## config.mk

```make
export PLATFORM = ihp-sg13g2
export DESIGN_NAME = tinyqv_mem_sequencer
export DESIGN_NICKNAME = d
export VERILOG_FILES = /design/src/rtl/tinyqv_memseq_pkg.sv /design/src/rtl/tinyqv_mem_sequencer.sv
export SDC_FILE = /design/constraint.sdc
export NUM_CORES = 1
export LEC_CHECK = 0
export ABC_AREA = 0
export CORE_ASPECT_RATIO = 0.5
export CORE_MARGIN = 20
export CORE_UTILIZATION = 36
export DETAILED_ROUTE_END_ITERATION = 10
export DONT_BUFFER_PORTS = 1
export GPL_TIMING_DRIVEN = 0
export REMOVE_ABC_BUFFERS = 1
export SYNTH_ARGS = -nofsm -noshare
export SYNTH_HDL_FRONTEND = slang
export SYNTH_SLANG_ARGS = --single-unit
```

## constraint.sdc

```tcl
create_clock -name clk -period 1.4 [get_ports clk]
set_input_delay 0.14 -clock clk [delete_from_list [all_inputs] [get_ports clk]]
set_output_delay 0.14 -clock clk [all_outputs]
set_load 0.005 [all_outputs]
```

## src/rtl/tinyqv_memseq_pkg.sv

```systemverilog
// Shared constants for the TinyQV multi-word load/store sequencer.
// Holds the FSM state encoding and transfer sizing used by tinyqv_mem_sequencer.
package tinyqv_memseq_pkg;

  typedef enum logic [1:0] {
    MEMSEQ_IDLE = 2'd0,
    MEMSEQ_REQ  = 2'd1,
    MEMSEQ_WAIT = 2'd2
  } memseq_state_t;

  localparam int WORD_BYTES = 4;
  localparam int MAX_XFERS  = 8;
  // additional_ops counts extra transfers, so it never needs to hold MAX_XFERS itself
  localparam int XFER_IDX_BITS = $clog2(MAX_XFERS);

endpackage

```

## src/rtl/tinyqv_mem_sequencer.sv

```systemverilog
// Breaks one decoded load/store into 1-8 word transactions to the memory controller.
// Optional transfer counter output enabled by defining TINYQV_MEMSEQ_XFER_COUNT_EN.
module tinyqv_mem_sequencer
  import tinyqv_memseq_pkg::*;
#(
  parameter int REG_ADDR_BITS = 4,
  parameter int ADDR_BITS     = 28
) (
  input  logic                     clk,
  input  logic                     rstn,
  input  logic                     start,
  output logic                     start_ready,
  input  logic                     is_store,
  input  logic [ADDR_BITS-1:0]     base_addr,
  input  logic [REG_ADDR_BITS-1:0] first_reg,
  input  logic [2:0]               additional_ops,
  input  logic                     increment_reg,
  output logic                     req_valid,
  input  logic                     req_ready,
  output logic [ADDR_BITS-1:0]     req_addr,
  output logic                     req_is_store,
  output logic [REG_ADDR_BITS-1:0] req_reg,
  input  logic                     resp_valid,
  input  logic [31:0]              resp_data,
  output logic                     rd_wen,
  output logic [REG_ADDR_BITS-1:0] rd_addr,
  output logic [31:0]              rd_data,
  output logic                     done,
`ifdef TINYQV_MEMSEQ_XFER_COUNT_EN
  output logic [15:0]              xfer_count,
`endif
  output logic                     misaligned
);

  memseq_state_t              state_q, state_d;
  logic [ADDR_BITS-1:0]       addr_q;
  logic [REG_ADDR_BITS-1:0]   reg_q;
  logic                       is_store_q;
  logic                       inc_q;
  logic [XFER_IDX_BITS-1:0]   remaining_q;
  logic                       req_valid_q;

  logic load_en;
  logic step_en;
  logic xfer_done;
  logic done_c;
  logic rd_wen_c;
  logic misaligned_c;

  always_comb begin
    state_d      = state_q;
    load_en      = 1'b0;
    step_en      = 1'b0;
    xfer_done    = 1'b0;
    done_c       = 1'b0;
    rd_wen_c     = 1'b0;
    misaligned_c = 1'b0;
    case (state_q)
      MEMSEQ_IDLE: begin
        if (start) begin
          if (base_addr[1:0] == 2'b00) begin
            load_en = 1'b1;
            state_d = MEMSEQ_REQ;
          end else begin
            misaligned_c = 1'b1;
          end
        end
      end
      MEMSEQ_REQ: begin
        if (req_ready) begin
          // Stores complete on acceptance; loads complete when data returns
          if (is_store_q) begin
            xfer_done = 1'b1;
            if (remaining_q == '0) begin
              done_c  = 1'b1;
              state_d = MEMSEQ_IDLE;
            end else begin
              step_en = 1'b1;
            end
          end else begin
            state_d = MEMSEQ_WAIT;
          end
        end
      end
      MEMSEQ_WAIT: begin
        if (resp_valid) begin
          rd_wen_c  = 1'b1;
          xfer_done = 1'b1;
          if (remaining_q == '0) begin
            done_c  = 1'b1;
            state_d = MEMSEQ_IDLE;
          end else begin
            step_en = 1'b1;
            state_d = MEMSEQ_REQ;
          end
        end
      end
      default: state_d = MEMSEQ_IDLE;
    endcase
  end

  // Pulses are suppressed while reset is held so a sequence aborted mid-flight never reports
  assign start_ready  = (state_q == MEMSEQ_IDLE);
  assign rd_wen       = rd_wen_c & rstn;
  assign done         = done_c & rstn;
  assign misaligned   = misaligned_c & rstn;
  assign rd_addr      = reg_q;
  assign rd_data      = resp_data;
  assign req_valid    = req_valid_q;
  assign req_addr     = addr_q;
  assign req_reg      = reg_q;
  assign req_is_store = is_store_q;

  always_ff @(posedge clk) begin
    if (!rstn) begin
      state_q     <= MEMSEQ_IDLE;
      req_valid_q <= 1'b0;
      addr_q      <= '0;
      reg_q       <= '0;
      is_store_q  <= 1'b0;
      inc_q       <= 1'b0;
      remaining_q <= '0;
    end else begin
      state_q     <= state_d;
      req_valid_q <= (state_d == MEMSEQ_REQ);
      if (load_en) begin
        addr_q      <= base_addr;
        reg_q       <= first_reg;
        is_store_q  <= is_store;
        inc_q       <= increment_reg;
        remaining_q <= additional_ops;
      end else if (step_en) begin
        // Both address and register index wrap naturally at their widths
        addr_q      <= addr_q + ADDR_BITS'(WORD_BYTES);
        reg_q       <= reg_q + REG_ADDR_BITS'(inc_q);
        remaining_q <= remaining_q - 1'b1;
      end
    end
  end

`ifdef TINYQV_MEMSEQ_XFER_COUNT_EN
  logic [15:0] xfer_count_q;

  always_ff @(posedge clk) begin
    if (!rstn) begin
      xfer_count_q <= '0;
    end else if (xfer_done) begin
      xfer_count_q <= xfer_count_q + 16'd1;
    end
  end

  assign xfer_count = xfer_count_q;
`endif

endmodule
```

## ihp-sg13g2_excerpts/config.mk

```make
# Some lines of ihp-sg13g2/config.mk
# The design's config.mk overrides what is set with ?=.
export DONT_USE_CELLS += \
sg13g2_lgcp_1 \
sg13g2_sighold \
sg13g2_slgcp_1 \
sg13g2_dfrbp_2
export IO_PLACER_V ?= Metal2
export IO_PLACER_H ?= Metal3
export MIN_ROUTING_LAYER    ?= Metal2
export MAX_ROUTING_LAYER    ?= Metal5
```

## ihp-sg13g2_excerpts/tech.lef

```lef
# Some lines of ihp-sg13g2/lef/sg13g2_tech.lef
LAYER Metal2
  TYPE ROUTING ;
  DIRECTION VERTICAL ;
  PITCH 0.48 ;
  WIDTH 0.20 ;
END Metal2
LAYER Metal3
  TYPE ROUTING ;
  DIRECTION HORIZONTAL ;
  PITCH 0.42 ;
  WIDTH 0.20 ;
END Metal3
LAYER Metal4
  TYPE ROUTING ;
  DIRECTION VERTICAL ;
  PITCH 0.48 ;
  WIDTH 0.20 ;
END Metal4
LAYER Metal5
  TYPE ROUTING ;
  DIRECTION HORIZONTAL ;
  PITCH 0.42 ;
  WIDTH 0.20 ;
END Metal5
# Some lines of ihp-sg13g2/lef/sg13g2_stdcell.lef
SITE CoreSite
  CLASS CORE ;
  SIZE 0.48 BY 3.78 ;
END CoreSite
```

## ihp-sg13g2_excerpts/setRC.tcl

```tcl
# Some lines of ihp-sg13g2/setRC.tcl
# Resistance in kohm and capacitance in pF, per um of wire. Final timing uses extracted values instead.
set_layer_rc -layer Metal2 -resistance 2.53519E-03 -capacitance 1.69121E-04
set_layer_rc -layer Metal3 -resistance 1.54329E-03 -capacitance 1.82832E-04
set_layer_rc -layer Metal4 -resistance 6.31424E-04 -capacitance 1.66454E-04
set_layer_rc -layer Metal5 -resistance 6.84051E-04 -capacitance 8.57431E-05
set_wire_rc -signal -resistance 2.07259E-03 -capacitance 1.73072E-04
set_wire_rc -clock -resistance 2.48603E-03 -capacitance 1.44812E-04
```

## ihp-sg13g2_excerpts/cells.lib

```liberty
/* Excerpt of the cell library that the flow read, with its values unchanged. It holds, for a
   selection of cell families, the type with the most total area after synthesis. Some cells of the
   worst setup path after synthesis are included. Some of that path's arcs have their delay table,
   with only the index points near the path's slews and loads. Where several tables fit an arc's
   edges, the slowest sets its delay; tables that set no delay on this path are left out. The other
   tables are samples, cut to their first index points. Everything else is left out. */
/* ihp-sg13g2/lib/sg13g2_stdcell_typ_1p20V_25C.lib */
library (sg13g2_stdcell_typ_1p20V_25C) {
  delay_model : table_lookup;
  capacitive_load_unit (1,pf);
  leakage_power_unit : "1pW";
  time_unit : "1ns";
  voltage_unit : "1V";
  input_threshold_pct_fall : 50;
  input_threshold_pct_rise : 50;
  nom_temperature : 25;
  nom_voltage : 1.2;
  output_threshold_pct_fall : 50;
  output_threshold_pct_rise : 50;
  slew_lower_threshold_pct_fall : 20;
  slew_lower_threshold_pct_rise : 20;
  slew_upper_threshold_pct_fall : 80;
  slew_upper_threshold_pct_rise : 80;
  operating_conditions (sg13g2_stdcell_typ_1p20V_25C) {
    process : 1;
    temperature : 25;
    voltage : 1.2;
  }
  lu_table_template (TIMING_DELAY_7x7ds1) {
    variable_1 : input_net_transition;
    variable_2 : total_output_net_capacitance;
  }
  power_lut_template (passive_POWER_7x1ds1) {
    variable_1 : input_transition_time;
  }
  cell (sg13g2_buf_1) {
    area : 7.2576;
    cell_leakage_power : 110.317;
    pin (X) {
      direction : "output";
      function : "A";
    }
    pin (A) {
      direction : "input";
      capacitance : 0.00226339;
    }
  }
  cell (sg13g2_dfrbpq_1) {
    area : 48.9888;
    cell_leakage_power : 510.516;
    pin (Q) {
      direction : "output";
      function : "IQ";
      timing () {
        related_pin : "CLK";
        timing_sense : non_unate;
        timing_type : rising_edge;
        cell_rise (TIMING_DELAY_7x7ds1) {
          index_1 ("0.0186, 0.0966");
          index_2 ("0.001, 0.0234");
          values ( \
            "0.156312, 0.221556", \
            "0.193883, 0.259702" \
          );
        }
      }
    }
    pin (CLK) {
      direction : "input";
      capacitance : 0.00276968;
      internal_power () {
        rise_power (passive_POWER_7x1ds1) {
          index_1 ("0.0186, 0.0966");
          values ( \
            "0.0110468, 0.0106605" \
          );
        }
      }
    }
    pin (D) {
      direction : "input";
      capacitance : 0.00141962;
    }
    pin (RESET_B) {
      direction : "input";
      capacitance : 0.00508666;
    }
    ff (IQ,IQN) {
      clear : "RESET_B'";
      clocked_on : "CLK";
      next_state : "D";
    }
  }
  cell (sg13g2_nand4_1) {
    area : 10.8864;
    pin (Y) {
      direction : "output";
      function : "!(A*B*C*D)";
      timing () {
        related_pin : "D";
        timing_sense : negative_unate;
        timing_type : combinational;
        cell_fall (TIMING_DELAY_7x7ds1) {
          index_1 ("0.0966, 0.174, 0.3294, 0.6408");
          index_2 ("0.001, 0.0234, 0.039");
          values ( \
            "0.108794, 0.289985, 0.412895", \
            "0.1265, 0.313436, 0.436884", \
            "0.15249, 0.354015, 0.480567", \
            "0.187634, 0.422377, 0.557601" \
          );
        }
      }
    }
    pin (A) {
      direction : "input";
      capacitance : 0.00287103;
    }
    pin (B) {
      direction : "input";
      capacitance : 0.00301034;
    }
    pin (C) {
      direction : "input";
      capacitance : 0.00302907;
    }
    pin (D) {
      direction : "input";
      capacitance : 0.00299934;
    }
  }
  cell (sg13g2_nor4_2) {
    area : 21.7728;
    pin (Y) {
      direction : "output";
      function : "!(A+B+C+D)";
      timing () {
        related_pin : "D";
        timing_sense : negative_unate;
        timing_type : combinational;
        cell_rise (TIMING_DELAY_7x7ds1) {
          index_1 ("0.0186, 0.0966");
          index_2 ("0.001, 0.0468");
          values ( \
            "0.0622659, 0.339914", \
            "0.0865372, 0.365531" \
          );
        }
      }
    }
    pin (A) {
      direction : "input";
      capacitance : 0.00575888;
    }
    pin (B) {
      direction : "input";
      capacitance : 0.00571716;
    }
    pin (C) {
      direction : "input";
      capacitance : 0.00567206;
    }
    pin (D) {
      direction : "input";
      capacitance : 0.00553397;
    }
  }
  cell (sg13g2_o21ai_1) {
    area : 9.072;
    cell_leakage_power : 126.64;
    pin (Y) {
      direction : "output";
      function : "!((A1+A2)*B1)";
      timing () {
        related_pin : "A2";
        timing_sense : negative_unate;
        timing_type : combinational;
        cell_rise (TIMING_DELAY_7x7ds1) {
          index_1 ("0.0186, 0.0966");
          index_2 ("0.001, 0.0234, 0.039");
          values ( \
            "0.0584838, 0.216364, 0.323736", \
            "0.0878974, 0.251992, 0.359716" \
          );
        }
      }
    }
    pin (A1) {
      direction : "input";
      capacitance : 0.00337155;
    }
    pin (A2) {
      direction : "input";
      capacitance : 0.0033406;
    }
    pin (B1) {
      direction : "input";
      capacitance : 0.00320963;
    }
  }
  cell (sg13g2_xor2_1) {
    area : 14.5152;
    pin (X) {
      direction : "output";
      function : "(A^B)";
      timing () {
        related_pin : "B";
        timing_sense : positive_unate;
        timing_type : combinational;
        when : "!A";
        cell_fall (TIMING_DELAY_7x7ds1) {
          index_1 ("0.0966, 0.174");
          index_2 ("0.001, 0.0234");
          values ( \
            "0.112178, 0.174534", \
            "0.133433, 0.197358" \
          );
        }
      }
    }
    pin (A) {
      direction : "input";
      capacitance : 0.00574527;
    }
    pin (B) {
      direction : "input";
      capacitance : 0.00513561;
    }
  }
}
```

# The excerpt's cells in the synthesized netlist
synth_cells_by_type:
  columns: ["cell", "n", "total_area_um2"]
  rows:
  - ["dfrbpq_1", 37, 1812.6]
  - ["buf_1", 48, 348.4]
  - ["o21ai_1", 27, 244.9]
  - ["xor2_1", 16, 232.2]
  - ["nand4_1", 5, 54.4]
  - ["nor4_2", 1, 21.8]
  - ["types not in the excerpt (25)", 149, 1400.6]
  - ["all cells", 283, 4115.0]

# Cell delays on the worst setup path before layout
# Ideal clock, no wire load.
synth_path_start:
  path_kind: "flip-flop to flip-flop"
  launch_clock_arrival_ns: 0.0000
synth_path_arcs:
  columns: ["cell", "arc", "edges", "input_slew_ns", "fanout", "load_pF", "arc_delay_ns", "t_out_ns"]
  rows:
  - ["dfrbpq_1", "CLK->Q", "rise->rise", 0.0000, 4, 0.0169, 0.1937, 0.1937]
  - ["nand4_1", "C->Y", "rise->fall", 0.0783, 3, 0.0079, 0.1547, 0.3484]
  - ["or4_1", "B->X", "fall->fall", 0.1302, 4, 0.0133, 0.2643, 0.6127]
  - ["nor4_2", "D->Y", "fall->rise", 0.0751, 8, 0.0263, 0.2337, 0.8464]
  - ["nand4_1", "D->Y", "rise->fall", 0.2799, 1, 0.0050, 0.1798, 1.0262]
  - ["xor2_1", "B->X", "fall->fall", 0.1092, 1, 0.0032, 0.1216, 1.1479]
  - ["o21ai_1", "A2->Y", "fall->rise", 0.0555, 1, 0.0014, 0.0753, 1.2232]
synth_path_end:
  arrival_ns: 1.2232
  required_ns: 1.2697
  path_slack_ns: 0.0465

==> results.toml <==
[status]
status = "finished with violations"
violations = "setup timing"

[cts]
cts_made_buffers = 9
cts_max_path_buffers = 2
holdBufCountCts = 0
clk_pin_slew_worst_paths_ns = 0.03
htreeDepth = 3
clk_latency_ns = 0.17
cts_sinks = 37
root_buffer = "buf_8"
cts_tree = "built"

[timing]
rsz0062_at_grt = "true"
drv_fanout = 0
setup_viol = 7
fin_crit_sh = 1.031
finalHoldViolCount = 0
max-slew-margin-rel = 0.8621
min_period_ns = 1.443
final.setup_skew_ns = 0.001622
finalWorstSetupSlack_ns = -0.04318
fmax_ghz = 0.6929
tns_ns = -0.1201
final_max_slew_viol_count = 0
tightest_slew_ns = 0.3458

[place]
pre_cts_ws_ns = -0.4029
post-dp-hpwl_um = 7939
place.gp.congestion = 0.5048
portBuffers = 0
placed_cell_area_um2 = 4101

[yosys]
ys_ff_latch = 37
synth_area_leaders = "dfrbpq_1 (44%), buf_1 (8.5%), o21ai_1 (6.0%), xor2_1 (5.6%), nand2_1 (4.8%)"
synth_area_um2 = 4115
yosysUniqueCellTypes = 31
synth_top_cell_by_area = "dfrbpq_1"
synth_warnings = 1
synth-seq-area-share = 0.4405
synth_cells = 283
avgSynthCellArea_um2 = 14.54
synth_top_area_frac = 0.4405

[power_and_ir_drop]
leakage_nw = 407.9
p_clk_frac = 0.318
swShare = 0.1699
power.switching_mw = 0.4137
sequentialPowerShare = 0.632
power.density_nw_per_um2 = 533.8
p_int_mw = 2.021
pwr-share-comb = 0.050
ir_drop_v = 0.004247
power_mw = 2.435

[drt]
routed_wirelength_um = 10190
dr_wl_metal3_um = 3933
avgViaCountPerCell = 6.343
vias = 1941
postRouteAntennaNets = 0
drt_iter0_markers = 51
drc = 0
drt_pass1_iterations = 4
metal4_length_um = 293
wl_per_cell_um = 33.28
wl_metal2_um = 5606

[floorplan]
well_tap_count = 0
die_y_um = 115.6
design.die.area_um2 = 22100
start_util = 0.3802
core_area_um2 = 10820
rows = 19
io_pins = 148
dieWidth_um = 191.2

[global_routing]
overflow = 0
grt_max_degree = 25
grt.total_usage = 0.06064
grt_pass1_vias = 2012
grt_pass1_wl_um = 14640
antenna_found_initial = 0

[worst_hold_path]
hold_depth = 2
hp-start = "rstn"
hold_class = "in -> reg"
hold_path_end = "rd_addr[2]"

[finish]
nets = 379
final_util = 0.4214
drive_above_1_share = 0.1373
area_delta_synth_final_pct = 10.85
layout_common_cells = "tiehi (37), dfrbpq_1 (32), o21ai_1 (27)"
antennaDiodeCount = 0
final_common_cell = "tiehi"
final_cell_area_um2 = 4561
fillerInstances = 681

[worst_setup_path]
timing.rr.end = "req_addr[22]"
r2r_slack_ns = -0.04
crit_path_start_kind = "flip-flop"
cp.required_ns = 1.44
worst-path-max-fanout = 8
r2r_cells = 10
criticalPathCategory = "reg -> reg"
cp-end-kind = "flip-flop"
regToRegStartpoint = "state_q[1]"
crit_arrival_ns = 1.48

[flow_run]
maxCapViolations = 0
worst max-delay path: stages (launching register included):
cell      delay, ns
dfrbpq_1       0.21
nor2b_2        0.14
a22oi_1        0.12
buf_4          0.12
buf_4          0.10
nor4_2         0.14
buf_4          0.15
buf_1          0.09
nand2_2        0.05
xor2_1         0.11
o21ai_1        0.09
stage by stage:
| stage | cells | hold WS, ns |
|---|---|---|
| after floorplan | 269 | 0.2271 |
| after global placement | 269 | 0.2399 |
| after detailed placement | 284 | 0.2409 |
| after CTS | 305 | 0.05809 |
| after global routing | 306 | 0.06199 |
| final | 306 | 0.06151 |
cells by family (layout without fill, tap and decap cells):
logic type / after synthesis / after routing / share of synthesized area
AO/OA/AOI/OAI: 51 / 51 / 0.1146
XOR/XNOR: 26 / 26 / 0.09171
buffers and inverters: 58 / 44 / 0.1045
flip-flops: 37 / 37 / 0.4405
multiplexers: 2 / 2 / 0.008819
other: 2 / 39 / 0.003527
AND/OR/NAND/NOR: 107 / 107 / 0.2363
flip-flops by register name, indices dropped and copies added (netlist names):
name and cells:
state_q 1, rd_addr 4, req_is_store 1, req_valid 1, req_addr 26, inc_q 1, remaining_q 3
power by group through the flow:
stage	Clock (mW)	Sequential, mW	Combinational [mW]
3_5_place_dp	0	1.55	0.114
2_1_floorplan	0	1.53	0.0854
5_1_grt	0.832	1.54	0.141
4_1_cts	0.792	1.54	0.119
6_report	0.774	1.54	0.123
3_3_place_gp	0	1.55	0.104
final cells by class:
class | instances | area, µm² | area share
Multi-Input combinational cell | 186 | 1931 | 0.4232
Sequential cell | 37 | 1822 | 0.3994
Inverter | 7 | 38.10 | 0.008353
Clock inverter | 3 | 16.33 | 0.003580
Tie cell | 39 | 283.0 | 0.06205
Clock buffer | 9 | 212.3 | 0.04654
Timing Repair Buffer | 25 | 259.5 | 0.05688
what timing repair did:
action,4_1_cts,5_1_grt
pin swaps,6,11
resized for setup,18,13
endpoints found under the setup margin,25,22
setup buffers,9,2
gates cloned,0,0
layer usage:
layer | GRT usage | vias to the layer above | part of all wire
Metal1 | - | 962 | -
Metal5 | 0.007896 | - | 0.034
Metal2 | 0.1505 | 888 | 0.55
Metal4 | 0 | 22 | 0.029
Metal3 | 0.09009 | 69 | 0.39
synth_stat cells:
library cell  count
nand2_1          27
nor2_1           18
nor3_1           18
tielo             1
mux2_1            2
and2_1            6
or4_2             1
or3_1             4
xor2_1           16
and3_1            2
nand2_2           1
or3_2             1
nand3_1          10
a21oi_1          21
nand4_1           5
dfrbpq_1         37
tiehi             1
or4_1             2
xnor2_1          10
a221oi_1          1
o21ai_1          27
nor2b_1           4
buf_1            48
nor4_1            4
nor2_2            1
inv_1             7
nor4_2            1
a22oi_1           2
and4_1            1
or2_1             1
buf_4             3
how the worst max path moves through the flow:
stage,cells after the start,slack [ns],end,from
CTS,7,-0.001,req_addr[25],req_addr[4]
detailed placement,8,-0.40,req_addr[25],req_valid
floorplan,6,-0.05,req_addr[25],req_valid
global placement,6,-0.51,req_addr[18],req_valid
global route,10,-0.15,req_addr[22],state_q[1]
finish,10,-0.04,req_addr[22],state_q[1]
No activity file was read; power rests on OpenSTA's default activity.
